--- src/rtl/fht_control_if.sv ---
`default_nettype none
// +----------------------------------------------------------------------------+
// | fht_control_if : start/status and bank-addressing bundle of fht_control    |
// | Rev 1.0                                                                    |
// +----------------------------------------------------------------------------+
interface fht_control_if #(
    parameter int A_BIT = 8
);
    logic             iSTART;
    logic             oST_ZERO;
    logic             oST_LAST;
    logic             o2ND_PART_SUBSEC;
    logic [1:0]       oSECTOR;
    logic [A_BIT-1:0] oADDR_RD_0;
    logic [A_BIT-1:0] oADDR_RD_1;
    logic [A_BIT-1:0] oADDR_RD_2;
    logic [A_BIT-1:0] oADDR_RD_3;
    logic [A_BIT-1:0] oADDR_WR_0;
    logic [A_BIT-1:0] oADDR_WR_1;
    logic [A_BIT-1:0] oADDR_WR_2;
    logic [A_BIT-1:0] oADDR_WR_3;
    logic [A_BIT-1:0] oADDR_COEF;
    logic             oWE_A;
    logic             oWE_B;
    logic             oSOURCE_DATA;
    logic             oSOURCE_CONT;
    logic             oRDY;

    modport master (
        output iSTART,
        input  oST_ZERO, oST_LAST, o2ND_PART_SUBSEC, oSECTOR,
        input  oADDR_RD_0, oADDR_RD_1, oADDR_RD_2, oADDR_RD_3,
        input  oADDR_WR_0, oADDR_WR_1, oADDR_WR_2, oADDR_WR_3,
        input  oADDR_COEF, oWE_A, oWE_B, oSOURCE_DATA, oSOURCE_CONT, oRDY
    );

    modport slave (
        input  iSTART,
        output oST_ZERO, oST_LAST, o2ND_PART_SUBSEC, oSECTOR,
        output oADDR_RD_0, oADDR_RD_1, oADDR_RD_2, oADDR_RD_3,
        output oADDR_WR_0, oADDR_WR_1, oADDR_WR_2, oADDR_WR_3,
        output oADDR_COEF, oWE_A, oWE_B, oSOURCE_DATA, oSOURCE_CONT, oRDY
    );
endinterface
`default_nettype wire

--- src/rtl/fht_control.sv ---
`default_nettype none
// +----------------------------------------------------------------------------+
// | fht_control : stage/address sequencer for an in-place 4-bank radix-2 FHT   |
// | Rev 1.0                                                                    |
// +----------------------------------------------------------------------------+
module fht_control #(
    parameter int A_BIT  = 8,
    parameter int LAT    = 3,
    parameter int STAGES = A_BIT + 2
) (
    input wire           iCLK,
    input wire           iRESET,
    fht_control_if.slave bus
);

    localparam int RD_CYCLES = 2 ** A_BIT;
    localparam int CNT_LAST  = RD_CYCLES + LAT - 1;
    localparam int CNT_W     = $clog2(CNT_LAST + 1);
    localparam int S_W       = $clog2(STAGES);

    localparam logic [S_W-1:0]   S_LAST     = S_W'(STAGES - 1);
    localparam logic [CNT_W-1:0] CNT_END    = CNT_W'(CNT_LAST);
    localparam logic [CNT_W-1:0] CNT_RD_END = CNT_W'(RD_CYCLES);
    localparam logic [CNT_W-1:0] CNT_WE_BEG = CNT_W'(LAT);

    typedef enum logic [0:0] {
        ST_IDLE = 1'b0,
        ST_RUN  = 1'b1
    } state_t;

    state_t                 state_q, state_d;
    logic [S_W-1:0]         stage_q, stage_d;
    logic [CNT_W-1:0]       cnt_q, cnt_d;

    logic [3:0][A_BIT-1:0]  rd_q, rd_d;
    logic [3:0][A_BIT-1:0]  dly_q [LAT];
    logic [3:0][A_BIT-1:0]  dly_d [LAT];
    logic [A_BIT-1:0]       coef_q, coef_d;
    logic [1:0]             sector_q, sector_d;
    logic                   half_q, half_d;
    logic                   we_a_q, we_a_d;
    logic                   we_b_q, we_b_d;
    logic                   src_data_q, src_data_d;
    logic                   src_cont_q, src_cont_d;
    logic                   rdy_q, rdy_d;
    logic                   st_zero_q, st_zero_d;
    logic                   st_last_q, st_last_d;

    logic                   busy_d;
    logic                   we_en_d;
    logic [A_BIT-1:0]       t_rd;
    logic [A_BIT-1:0]       u_idx;
    logic [A_BIT-1:0]       bit_b;
    logic [A_BIT-1:0]       mask_b;
    logic [A_BIT-1:0]       base;
    logic [A_BIT-1:0]       partner;
    logic [S_W-1:0]         b_idx;

    // Sequencer: stage counter and per-stage cycle counter (read + drain)
    always_comb begin
        state_d = state_q;
        stage_d = stage_q;
        cnt_d   = cnt_q;
        case (state_q)
            ST_IDLE: begin
                if (bus.iSTART) begin
                    state_d = ST_RUN;
                    stage_d = '0;
                    cnt_d   = '0;
                end
            end
            default: begin
                if (cnt_q == CNT_END) begin
                    cnt_d = '0;
                    if (stage_q == S_LAST) begin
                        state_d = ST_IDLE;
                        stage_d = '0;
                    end else begin
                        stage_d = stage_q + S_W'(1);
                    end
                end else begin
                    cnt_d = cnt_q + CNT_W'(1);
                end
            end
        endcase
    end

    // Outputs are computed from the next state so they leave the flops aligned
    always_comb begin
        busy_d  = (state_d == ST_RUN);
        t_rd    = (cnt_d >= CNT_RD_END) ? '1 : cnt_d[A_BIT-1:0];
        b_idx   = stage_d - S_W'(2);
        bit_b   = A_BIT'(1) << b_idx;
        mask_b  = bit_b - A_BIT'(1);
        u_idx   = {1'b0, t_rd[A_BIT-1:1]};
        base    = ((u_idx & ~mask_b) << 1) | (u_idx & mask_b);
        partner = base | bit_b;

        rd_d     = {4{t_rd}};
        coef_d   = '0;
        half_d   = 1'b0;
        sector_d = (stage_d == '0) ? 2'd0 : 2'd1;
        if (stage_d >= S_W'(2)) begin
            sector_d = 2'd2;
            half_d   = t_rd[0];
            coef_d   = (base & mask_b) << (A_BIT - 1 - int'(b_idx));
            rd_d     = t_rd[0] ? {base, base, partner, partner}
                               : {partner, partner, base, base};
        end

        // The counter never passes RD_CYCLES-1+LAT, so only the lower bound matters
        we_en_d    = busy_d && (cnt_d >= CNT_WE_BEG);
        we_a_d     = we_en_d && stage_d[0];
        we_b_d     = we_en_d && !stage_d[0];
        src_data_d = busy_d && stage_d[0];
        src_cont_d = busy_d;
        rdy_d      = !busy_d;
        st_zero_d  = busy_d && (stage_d == '0);
        st_last_d  = busy_d && (stage_d == S_LAST);

        dly_d[0] = rd_q;
        for (int i = 1; i < LAT; i++) begin
            dly_d[i] = dly_q[i-1];
        end
    end

    always_ff @(posedge iCLK or negedge iRESET) begin
        if (!iRESET) begin
            state_q    <= ST_IDLE;
            stage_q    <= '0;
            cnt_q      <= '0;
            rd_q       <= '0;
            coef_q     <= '0;
            sector_q   <= '0;
            half_q     <= 1'b0;
            we_a_q     <= 1'b0;
            we_b_q     <= 1'b0;
            src_data_q <= 1'b0;
            src_cont_q <= 1'b0;
            rdy_q      <= 1'b1;
            st_zero_q  <= 1'b0;
            st_last_q  <= 1'b0;
            for (int i = 0; i < LAT; i++) begin
                dly_q[i] <= '0;
            end
        end else begin
            state_q    <= state_d;
            stage_q    <= stage_d;
            cnt_q      <= cnt_d;
            rd_q       <= rd_d;
            coef_q     <= coef_d;
            sector_q   <= sector_d;
            half_q     <= half_d;
            we_a_q     <= we_a_d;
            we_b_q     <= we_b_d;
            src_data_q <= src_data_d;
            src_cont_q <= src_cont_d;
            rdy_q      <= rdy_d;
            st_zero_q  <= st_zero_d;
            st_last_q  <= st_last_d;
            for (int i = 0; i < LAT; i++) begin
                dly_q[i] <= dly_d[i];
            end
        end
    end

    assign bus.oADDR_RD_0       = rd_q[0];
    assign bus.oADDR_RD_1       = rd_q[1];
    assign bus.oADDR_RD_2       = rd_q[2];
    assign bus.oADDR_RD_3       = rd_q[3];
    assign bus.oADDR_WR_0       = dly_q[LAT-1][0];
    assign bus.oADDR_WR_1       = dly_q[LAT-1][1];
    assign bus.oADDR_WR_2       = dly_q[LAT-1][2];
    assign bus.oADDR_WR_3       = dly_q[LAT-1][3];
    assign bus.oADDR_COEF       = coef_q;
    assign bus.oSECTOR          = sector_q;
    assign bus.o2ND_PART_SUBSEC = half_q;
    assign bus.oWE_A            = we_a_q;
    assign bus.oWE_B            = we_b_q;
    assign bus.oSOURCE_DATA     = src_data_q;
    assign bus.oSOURCE_CONT     = src_cont_q;
    assign bus.oRDY             = rdy_q;
    assign bus.oST_ZERO         = st_zero_q;
    assign bus.oST_LAST         = st_last_q;

endmodule
`default_nettype wire

--- src/flat_wrapper.sv ---
// flat-port wrapper written by rule: the top's interface ports become plain ports
module fht_control_flat 
#(
    parameter int A_BIT  = 8,
    parameter int LAT    = 3,
    parameter int STAGES = A_BIT + 2
)
  (iCLK, iRESET, bus_iSTART, bus_oST_ZERO, bus_oST_LAST, bus_o2ND_PART_SUBSEC, bus_oSECTOR, bus_oADDR_RD_0, bus_oADDR_RD_1, bus_oADDR_RD_2, bus_oADDR_RD_3, bus_oADDR_WR_0, bus_oADDR_WR_1, bus_oADDR_WR_2, bus_oADDR_WR_3, bus_oADDR_COEF, bus_oWE_A, bus_oWE_B, bus_oSOURCE_DATA, bus_oSOURCE_CONT, bus_oRDY);
  fht_control_if #(.A_BIT(A_BIT)) bus_i ();
  input wire iCLK;
  input wire iRESET;
  input wire logic [$bits(bus_i.iSTART)-1:0] bus_iSTART;
  output wire logic [$bits(bus_i.oST_ZERO)-1:0] bus_oST_ZERO;
  output wire logic [$bits(bus_i.oST_LAST)-1:0] bus_oST_LAST;
  output wire logic [$bits(bus_i.o2ND_PART_SUBSEC)-1:0] bus_o2ND_PART_SUBSEC;
  output wire logic [$bits(bus_i.oSECTOR)-1:0] bus_oSECTOR;
  output wire logic [$bits(bus_i.oADDR_RD_0)-1:0] bus_oADDR_RD_0;
  output wire logic [$bits(bus_i.oADDR_RD_1)-1:0] bus_oADDR_RD_1;
  output wire logic [$bits(bus_i.oADDR_RD_2)-1:0] bus_oADDR_RD_2;
  output wire logic [$bits(bus_i.oADDR_RD_3)-1:0] bus_oADDR_RD_3;
  output wire logic [$bits(bus_i.oADDR_WR_0)-1:0] bus_oADDR_WR_0;
  output wire logic [$bits(bus_i.oADDR_WR_1)-1:0] bus_oADDR_WR_1;
  output wire logic [$bits(bus_i.oADDR_WR_2)-1:0] bus_oADDR_WR_2;
  output wire logic [$bits(bus_i.oADDR_WR_3)-1:0] bus_oADDR_WR_3;
  output wire logic [$bits(bus_i.oADDR_COEF)-1:0] bus_oADDR_COEF;
  output wire logic [$bits(bus_i.oWE_A)-1:0] bus_oWE_A;
  output wire logic [$bits(bus_i.oWE_B)-1:0] bus_oWE_B;
  output wire logic [$bits(bus_i.oSOURCE_DATA)-1:0] bus_oSOURCE_DATA;
  output wire logic [$bits(bus_i.oSOURCE_CONT)-1:0] bus_oSOURCE_CONT;
  output wire logic [$bits(bus_i.oRDY)-1:0] bus_oRDY;
  assign bus_i.iSTART = bus_iSTART;
  assign bus_oST_ZERO = bus_i.oST_ZERO;
  assign bus_oST_LAST = bus_i.oST_LAST;
  assign bus_o2ND_PART_SUBSEC = bus_i.o2ND_PART_SUBSEC;
  assign bus_oSECTOR = bus_i.oSECTOR;
  assign bus_oADDR_RD_0 = bus_i.oADDR_RD_0;
  assign bus_oADDR_RD_1 = bus_i.oADDR_RD_1;
  assign bus_oADDR_RD_2 = bus_i.oADDR_RD_2;
  assign bus_oADDR_RD_3 = bus_i.oADDR_RD_3;
  assign bus_oADDR_WR_0 = bus_i.oADDR_WR_0;
  assign bus_oADDR_WR_1 = bus_i.oADDR_WR_1;
  assign bus_oADDR_WR_2 = bus_i.oADDR_WR_2;
  assign bus_oADDR_WR_3 = bus_i.oADDR_WR_3;
  assign bus_oADDR_COEF = bus_i.oADDR_COEF;
  assign bus_oWE_A = bus_i.oWE_A;
  assign bus_oWE_B = bus_i.oWE_B;
  assign bus_oSOURCE_DATA = bus_i.oSOURCE_DATA;
  assign bus_oSOURCE_CONT = bus_i.oSOURCE_CONT;
  assign bus_oRDY = bus_i.oRDY;
  fht_control #(.A_BIT(A_BIT), .LAT(LAT), .STAGES(STAGES)) u_core (.iCLK(iCLK), .iRESET(iRESET), .bus(bus_i));
endmodule
--- config.mk ---
export PLATFORM = ihp-sg13g2
export DESIGN_NAME = fht_control_flat
export DESIGN_NICKNAME = d
export VERILOG_FILES = /design/src/rtl/fht_control_if.sv /design/src/rtl/fht_control.sv /design/src/flat_wrapper.sv
export SDC_FILE = /design/constraint.sdc
export NUM_CORES = 1
export LEC_CHECK = 0
export BUFFER_PORTS_ARGS = -buffer_cell sg13g2_buf_2
export CORE_AREA = 25 25 196 199
export CTS_CLUSTER_SIZE = 7
export DETAILED_ROUTE_END_ITERATION = 10
export DIE_AREA = 0 0 221 224
export PLACE_DENSITY = 0.49
export RECOVER_POWER = 25
export SLEW_MARGIN = 25
export SYNTH_ARGS = -nofsm -noshare
export SYNTH_HDL_FRONTEND = slang
export SYNTH_SLANG_ARGS = --single-unit
--- constraint.sdc ---
create_clock -name iCLK -period 1.7 [get_ports iCLK]
set_clock_uncertainty 0.2 [all_clocks]
set_input_delay 0.34 -clock iCLK [delete_from_list [all_inputs] [get_ports iCLK]]
set_output_delay 0.34 -clock iCLK [all_outputs]
set_load 0.01 [all_outputs]
==> results of run 1 <==
-- worst register-to-register path, delay by kind of cell, from the launching register on --
kind,cells,stage delay [ns]
AO/OA/AOI/OAI,3,0.33
buffers and inverters,3,0.36
flip-flops,1,0.17
multiplexers,1,0.15
AND/OR/NAND/NOR,3,0.50
-- kinds of logic (layout without fill, tap and decap cells) --
logic type / count (synthesis) / in the layout / synth area share (%)
DFF: 94 / 94 / 63.9
buffers and inverters: 81 / 314 / 8.08
other: 1 / 1 / 0.101
and+or+nand+nor: 106 / 106 / 13.8
xor gates and xnor gates: 2 / 2 / 0.403
muxes: 19 / 19 / 4.86
AOI/OAI and AO/OA: 62 / 62 / 8.86
-- through the flow --
step	setup WS, ns	power, W	hold WS, ns	instances	instance area, um^2
6_report	-0.105	0.00877	-0.0000158	598	10400
5_1_grt	-0.161	0.00919	0.0143	598	10400
4_1_cts	-0.105	0.00880	0.00401	586	10200
3_5_place_dp	-0.156	0.00615	-0.0158	512	8530
3_3_place_gp	-0.142	0.00614	-0.0160	512	8530
2_1_floorplan	-0.0530	0.00521	-0.0164	365	7230
-- power by group through the flow --
stage | clock network [W] | registers [W] | logic [W]
global route | 0.00231 | 0.00435 | 0.00254
global placement | 0 | 0.00429 | 0.00185
floorplan | 0 | 0.00431 | 0.000902
detailed placement | 0 | 0.00432 | 0.00183
finish | 0.00217 | 0.00428 | 0.00232
CTS | 0.00221 | 0.00429 | 0.00230
-- how the worst max path moves through the flow --
stage,from,end
after global routing,u_core.cnt_q[7],u_core.bus.oADDR_RD_0[5]
after global placement,u_core.cnt_q[6],u_core.bus.oADDR_COEF[2]
after detailed placement,u_core.cnt_q[6],u_core.bus.oADDR_COEF[2]
after floorplan,u_core.cnt_q[6],u_core.bus.oADDR_COEF[6]
after CTS,u_core.cnt_q[7],u_core.bus.oADDR_COEF[2]
final,u_core.cnt_q[7],u_core.bus.oADDR_COEF[5]
-- metal layers --
metal	GRT usage (%)	routed length (um)	vias up
Metal5	0	0	-
Metal4	0	219	0
Metal3	6.86	7140	45
Metal2	10.1	8220	1427
Metal1	-	-	1726
-- registers in the layout, summed over array words and instances, names as in the netlist, 2 cells and up --
register and cells:
u_core.cnt_q 9, u_core.dly_d 32, u_core.bus.oADDR_WR_2 8, u_core.bus.oADDR_COEF 7, u_core.bus.oSECTOR 2, u_core.bus.oADDR_WR_0 8, u_core.stage_q 4, u_core.bus.oADDR_RD_0 8
u_core.bus.oADDR_RD_2 8
-- final cells by class --
type	instances	area share [%]
Clock buffer	29	8.07
Timing Repair Buffer	265	25.5
Sequential cell	94	44.5
Tie cell	1	0.0700
Clock inverter	2	0.105
Inverter	18	1.16
Multi-Input combinational cell	189	20.6
-- cells in the mapped netlist, types with 3 or more instances --
master    instances
nand2_1          26
inv_1            18
and4_1            4
dfrbpq_1         94
nand3_1           7
buf_2             3
and3_1            6
or2_1             3
nand4_1           3
a21o_1            6
nor2_1           21
nand2b_1          7
buf_4             3
a21oi_1          21
nor4_1            4
a221oi_1          6
a22oi_1           6
o21ai_1          21
and2_1            8
mux2_1           16
nor3_1            3
buf_1            57
mux2_2            3
nor2b_1           4
-- repair_timing --
item	in CTS	in global routing
setup buffers	14	14
hold buffers	31	0
pin swaps	26	23
gates resized for setup	36	29
setup endpoints to repair	27	28
endpoints found under the hold margin	31	0
==> results.cfg, run 1 <==
[run_status]
violations = negative hold slack, max-fanout violations, negative setup slack
outcome = finished, violations left

[timing]
setup_viol = 25
hold_viol_final = 1
post-route-min-period_ns = 1.81
tns_ns = -1.63
fmax_ghz = 0.554
whs_ns = -0.0000158
drv_fanout = 1
finalCritPeriodShare_pct = 106
setup_ws_ns = -0.105
slew_violations = 0
max_slew_margin_pct = 88.0
worstMarginPinSlew_ns = 0.300
rsz0062_at_grt = true

[clocking]
numCtsBuffers = 17
clkLatencyLatePin_ns = 0.30
clkTransAtPathRegs_ns = 0.03
numClockSinks = 94
htree_levels = 4
cts_tree = built
clk_path_buf_depth = 2
cts-root-buf = buf_8

[synth]
synth_top_cell_area_share_pct = 63.9
syn-num-nets = 368
yosysWarnings = 1
synthCells = 365
netlist_top_cells_area = dfrbpq_1 (64%), buf_1 (5.7%), mux2_1 (4.0%)
synth_flop_cell = dfrbpq_1
yosysSeqAreaShare_pct = 63.9
syn_avg_cell_area_um2 = 19.7
syn-cell-area_um2 = 7210
ys_ff_latch = 94
yosysTopAreaCell = dfrbpq_1
synth_cell_types = 35

[hold_path]
min-delay-path-class = flop to flop
min-delay-start = u_core.dly_d[36]
hold_depth = 0
whs_endpoint = u_core.dly_d[4]

[power_and_ir_drop]
p_seq_share_pct = 48.8
internal-power_w = 0.00685
p_per_area_nw_per_um2 = 846
p_switching_w = 0.00191
p_comb_share_pct = 26.5
ir_drop_uv = 7540
p_leak_nw = 1240
p_sw_share_pct = 21.8
power_frac_clock_pct = 24.7

[worst_setup_path]
cp.buffers_inverters = 3
critPathTopFamily = simple AND/OR/NAND/NOR gates
crit_slowest_cell = or4_2
r2r_cells = 10
cp_common_cell = a221oi_1
path_class = flop to flop
cp.depth = 10
r2r-start = u_core.cnt_q[7]
required_ns = 1.68
crit_path_end_kind = flop
crit_chain = or4_2, buf_1, or3_1, a221oi_1, buf_2, buf_8, nand2_1, mux2_1, a221oi_1, a21oi_1
start_kind = flop
critPathMaxStageDelay_ns = 0.26
critPathMaxFanout = 6
crit_arrival_ns = 1.78
regToRegSetupSlack_ns = -0.11
r2r-end = u_core.bus.oADDR_COEF[5]

[layout]
layout_commonest_cell = buf_1
layout_common_cells = buf_1 (119), buf_2 (107), dfrbpq_1 (92)
drive_above_1_share_pct = 31.1
fin_util_pct = 35.7
fillers = 1841
syn_to_final_growth_pct = 43.8
fin_nets = 589
multi_input_area_um2 = 2140
regArea_um2 = 4610
n_antenna_cell = 0

[floorplan]
fp.coreArea_um2 = 29000
die_x_um = 221
die-area_um2 = 49500
initial_utilization_pct = 24.9
die_h_um = 224
num_rows = 45
ioPinCount = 85
tapCellCount = 0

[detailed_routing]
ant_nets = 0
drc = 0
vias = 3198
routedWlPerCell_um = 26.1
vias_per_cell = 5.35
dr.pass1.iters = 4
drt_wl_total_mm = 15.6
drtIter0Drc = 172

[run]
cap_violations = 0

[global_routing]
antenna_found_initial = 0
grt_pass1_vias = 3384
grt_pass1_wl_mm = 23.6
grt_overflow_total = 0
grt.total_usage_pct = 4.17
grt_start_max_net_pins = 17

[place]
port_buffers = 83
gp_congestion = 0.551
dp_hpwl_mm = 11.8
Note: power is estimated with default switching activity, not from simulation.
==> run 2: changes to the inputs <==
==> constraint.sdc (replaced) <==
create_clock -name iCLK -period 1.7 [get_ports iCLK]
set_clock_uncertainty 0.2 [all_clocks]
set_input_delay 0.085 -clock iCLK [delete_from_list [all_inputs] [get_ports iCLK]]
set_output_delay 0.085 -clock iCLK [all_outputs]
set_load 0.01 [all_outputs]
==> results.cfg, run 2 (same netlist as run 1, synthesis figures left out) <==
[run_status]
outcome = finished, violations left
violations = max-fanout violations, negative setup slack

[global_routing]
grt_start_max_net_pins = 17
grtUsagemetal4_pct = 0
grt.total_usage_pct = 4.20
globalRoutemetal2Util_pct = 9.87
grt_pass1_wl_mm = 23.5
top_usage_layer = Metal2
grt_pass1_vias = 3336
grt_use_metal3_pct = 7.18
grt_overflow_total = 0
antenna_found_initial = 0

[worst_setup_path]
r2r_cells = 10
critPathTopFamily = multiplexers
cp.depth = 10
path_class = flop to flop
start_kind = flop
critPathMaxFanout = 5
required_ns = 1.67
crit_chain = or4_2, buf_2, nor3_2, mux2_1, a221oi_1, buf_2, buf_8, mux2_1, mux2_1, nand2_1
critPathMaxStageDelay_ns = 0.25
cp.buffers_inverters = 3
cp_common_cell = mux2_1
crit_arrival_ns = 1.80
crit_path_end_kind = flop
crit_slowest_cell = or4_2

[timing]
tns_ns = -1.80
post-route-min-period_ns = 1.83
drv_fanout = 1
max_slew_margin_pct = 89.0
fmax_ghz = 0.546
hold_viol_final = 0
worstMarginPinSlew_ns = 0.275
rsz0062_at_grt = true
slew_violations = 0
setup_ws_ns = -0.130
finalCritPeriodShare_pct = 108
setup_viol = 27

[layout]
fin_nets = 581
fin_cells = 590
layout_commonest_cell = buf_1
layout_common_cells = buf_1 (115), buf_2 (103), dfrbpq_1 (92)
largest_reg_flops = 32
syn_to_final_growth_pct = 43.6
n_antenna_cell = 0
drive_above_1_share_pct = 30.8

[power_and_ir_drop]
p_per_area_nw_per_um2 = 848
p_comb_share_pct = 26.7
p_switching_w = 0.00193
power_frac_clock_pct = 24.6
p_sw_share_pct = 21.9
ir_drop_uv = 8830
p_leak_nw = 1250
p_seq_share_pct = 48.7
internal-power_w = 0.00685

[detailed_routing]
routedWlPerCell_um = 26.6
ant_nets = 0
drt_wl_total_mm = 15.7
vias = 3276
drtIter0Drc = 194
vias_per_cell = 5.55
drc = 0
dr.pass1.iters = 4

[floorplan]
ioPinCount = 85
initial_utilization_pct = 24.9
die_x_um = 221
tapCellCount = 0
die_h_um = 224
fp.coreArea_um2 = 29000
die-area_um2 = 49500
num_rows = 45

[place]
gp_congestion = 0.547
dp_hpwl_mm = 11.9
dpl.cell_count = 504
port_buffers = 83

[clocking]
cts_tree = built
clkLatencyLatePin_ns = 0.30
clkTransAtPathRegs_ns = 0.03
clk_path_buf_depth = 2
numCtsBuffers = 17
htree_levels = 4
numClockSinks = 94
cts-root-buf = buf_8

[hold_path]
hold_depth = 0
min-delay-path-class = flop to flop

[run]
cap_violations = 0
run 2: path summary, 6_finish.rpt:
kind	from	endpoint	slack, ns
setup reg to reg	u_core.cnt_q[6]	u_core.bus.oADDR_RD_0[4]	-0.13
min in group asynchronous	iRESET	u_core.bus.oADDR_WR_2[6]	0.24
hold reg to reg	u_core.dly_d[20]	u_core.bus.oADDR_WR_2[4]	0.002
max in group asynchronous	iRESET	u_core.dly_d[49]	0.46
hold / removal	u_core.dly_d[20]	u_core.bus.oADDR_WR_2[4]	0.002
setup / recovery	u_core.cnt_q[6]	u_core.bus.oADDR_RD_0[4]	-0.13
run 2: per-layer routing:
metal	part of all wire, %	wire length (um)	vias to the layer above
Metal5	0.11	18	-
Metal1	-	-	1717
Metal3	48	7470	58
Metal4	2.1	327	6
Metal2	50	7900	1495
run 2: layout make-up:
| class | instances | area, um^2 |
|---|---|---|
| flip-flops and latches | 94 | 4610 |
| repair buffers | 257 | 2630 |
| multi-input cells | 189 | 2140 |
| inverters | 18 | 116 |
| tie cells | 1 | 7.26 |
| clock inverters | 2 | 10.9 |
| fillers | 1819 | 18600 |
| clock buffers | 29 | 836 |
run 2: stage by stage:
stage	setup slack (ns)	cell area, um^2	power, W	hold WS (ns)	util, %
finish	-0.130	10400	0.00878	0.00180	35.7
global route	-0.235	10400	0.00920	0.0132	35.7
CTS	-0.124	10000	0.00876	0.00303	34.7
detailed placement	-0.143	8480	0.00616	-0.0158	29.3
global placement	-0.137	8480	0.00614	-0.0162	29.3
floorplan	-0.0530	7230	0.00521	-0.0180	-
run 2: power groups by stage:
stage               clock [W]  combinational [W]  sequential (W)
floorplan                   0           0.000902         0.00431
global placement            0            0.00185         0.00429
detailed placement          0            0.00184         0.00431
CTS                   0.00221            0.00227         0.00429
global route          0.00229            0.00256         0.00435
finish                0.00216            0.00234         0.00428
run 2: timing repair:
item | in CTS | in global routing
setup buffers | 12 | 14
endpoints found under the hold margin | 41 | 2
hold buffers | 31 | 2
resized for setup | 26 | 33
setup endpoints to repair | 28 | 31
pin swaps | 12 | 18
==> run 3: changes to the inputs <==
Settings changed: CORE_AREA 25 25 196 199 to 25 25 142 145, DIE_AREA 0 0 221 224 to 0 0 167 170, PLACE_DENSITY 0.49 to 0.85.
Clock period 1.7 ns to 1.8 ns, I/O delays scaled along.
==> results.cfg, run 3 (same netlist as run 1, synthesis figures left out) <==
[worst_setup_path]
required_ns = 1.80
regToRegSetupSlack_ns = -0.07
critPathMaxFanout = 7
path_class = flop to flop
crit_path_end_kind = flop
crit_arrival_ns = 1.87
start_kind = flop

[layout]
finalInstanceArea_um2 = 9100
layout_common_cells = buf_2 (99), dfrbpq_1 (93), buf_1 (60)
syn_to_final_growth_pct = 26.3
drive_above_1_share_pct = 31.5
fillers = 602
fin_nets = 514
regArea_um2 = 4610
layout_commonest_cell = buf_2
multi_input_area_um2 = 2100
fin_cells = 511
largest_reg_flops = 32
fin_util_pct = 66.9
n_antenna_cell = 0

[detailed_routing]
dr.pass1.iters = 4
vias_per_cell = 6.28
drt_wl_total_mm = 15.1
metal2Wirelength_mm = 8.20
drtIter0Drc = 320
vias = 3209
detailroute.wirelength.metal4_um = 885
ant_nets = 0
dr_wl_metal3_mm = 5.97
routedWlPerCell_um = 29.5
drc = 0

[global_routing]
grt_overflow_total = 0
antenna_found_initial = 0
grt_pass1_vias = 3071
grt_pass1_wl_mm = 22.2
grt.total_usage_pct = 6.93
grt_start_max_net_pins = 17

[power_and_ir_drop]
p_leak_nw = 357
p_per_area_nw_per_um2 = 782
finalPower_w = 0.00712
ir_drop_uv = 16700

[floorplan]
die_h_um = 170
die-area_um2 = 28400
initial_utilization_pct = 52.9
ioPinCount = 85
tapCellCount = 0
fp.coreArea_um2 = 13600
num_rows = 31
die_x_um = 167

[run]
cap_violations = 0

[clocking]
htree_levels = 4
clkTransAtPathRegs_ns = 0.04
clk_path_buf_depth = 2
clkLatencyLatePin_ns = 0.33
cts-root-buf = buf_4
numClockSinks = 94
cts_tree = built
numCtsBuffers = 17

[timing]
fmax_ghz = 0.534
hold_viol_final = 4
setup_ws_ns = -0.0743
rsz0062_at_grt = true
worstMarginPinSlew_ns = 0.296
post-route-min-period_ns = 1.87
whs_ns = -0.00269
setup_viol = 14
slew_violations = 0
drv_fanout = 1
max_slew_margin_pct = 88.2
finalCritPeriodShare_pct = 104

[place]
dp_slack_ns = -0.0880
gp_congestion = 0.548
dpl.cell_count = 455
dp_hpwl_mm = 10.9
port_buffers = 83
dpl_cell_area_um2 = 8040

[run_status]
violations = negative hold slack, max-fanout violations, negative setup slack
outcome = finished, violations left

[hold_path]
min-delay-path-class = flop to flop
==> run 3: changes by cell type in the layout (fill, tap and decap cells not counted), moves of 4 or more <==
cell           delta
buf_1            -55
buf_16           -17
dlygate4sd3_1    -14
buf_8             +9
buf_2             -4
nand2_1           +4
nand2_2           -4
==> run 3: metrics by stage <==
stage                     setup TNS (ns)  hold slack, ns
after floorplan                        0         -0.0164
after global placement                 0         -0.0164
after detailed placement          -0.439         -0.0158
after CTS                       -0.00954        0.000733
after global routing               -2.50        0.000950
final                             -0.572        -0.00269
==> run 3: repair_timing <==
action	4_1_cts	5_1_grt
pin swaps	5	20
hold buffers	19	0
endpoints found under the setup margin	18	30
gates resized for setup	8	40
setup buffers	2	16
endpoints found under the hold margin	32	0
==> run 3: final timing paths <==
kind                             startpoint                       end  depth (start not counted)
max in group asynchronous            iRESET           u_core.cnt_q[5]                          4
max reg2reg                 u_core.cnt_q[7]  u_core.bus.oADDR_RD_2[5]                         10
min                        u_core.dly_d[49]          u_core.dly_d[17]                          0
max                         u_core.cnt_q[7]  u_core.bus.oADDR_RD_2[5]                         10
min reg2reg                u_core.dly_d[49]          u_core.dly_d[17]                          0
min in group asynchronous            iRESET          u_core.dly_d[48]                          3
==> run 3: where the power goes <==
group	switching, W	total, W	internal, W
clock network	0.000494	0.00117	0.000672
registers	0.000210	0.00406	0.00385
logic	0.000962	0.00189	0.000933
==> run 3: area by class of cell <==
| class | instances | share of cell area [%] |
|---|---|---|
| timing repair buffer | 190 | 20.7 |
| inverter | 18 | 1.16 |
| clock inverter | 2 | 0.120 |
| sequential | 94 | 50.6 |
| tie | 1 | 0.0797 |
| clock buffer | 17 | 4.30 |
| multi-input combinational | 189 | 23.1 |
==> run 3: worst max-delay path: stages (launching register included) <==
cell and delay (ns):
dfrbpq_1 0.18, or4_2 0.28, buf_1 0.10, nor3_2 0.12, mux2_1 0.20, a221oi_1 0.15, buf_4 0.16, buf_1 0.08
a21oi_1 0.06, mux2_1 0.12, a22oi_1 0.08
==> run 3: layer usage <==
metal / part of all wire, % / up-vias / GRT usage [%]
Metal1: - / 1570 / -
Metal2: 54 / 1486 / 18.7
Metal3: 40 / 153 / 9.83
Metal4: 5.9 / 0 / 0.271
Metal5: 0 / - / 0
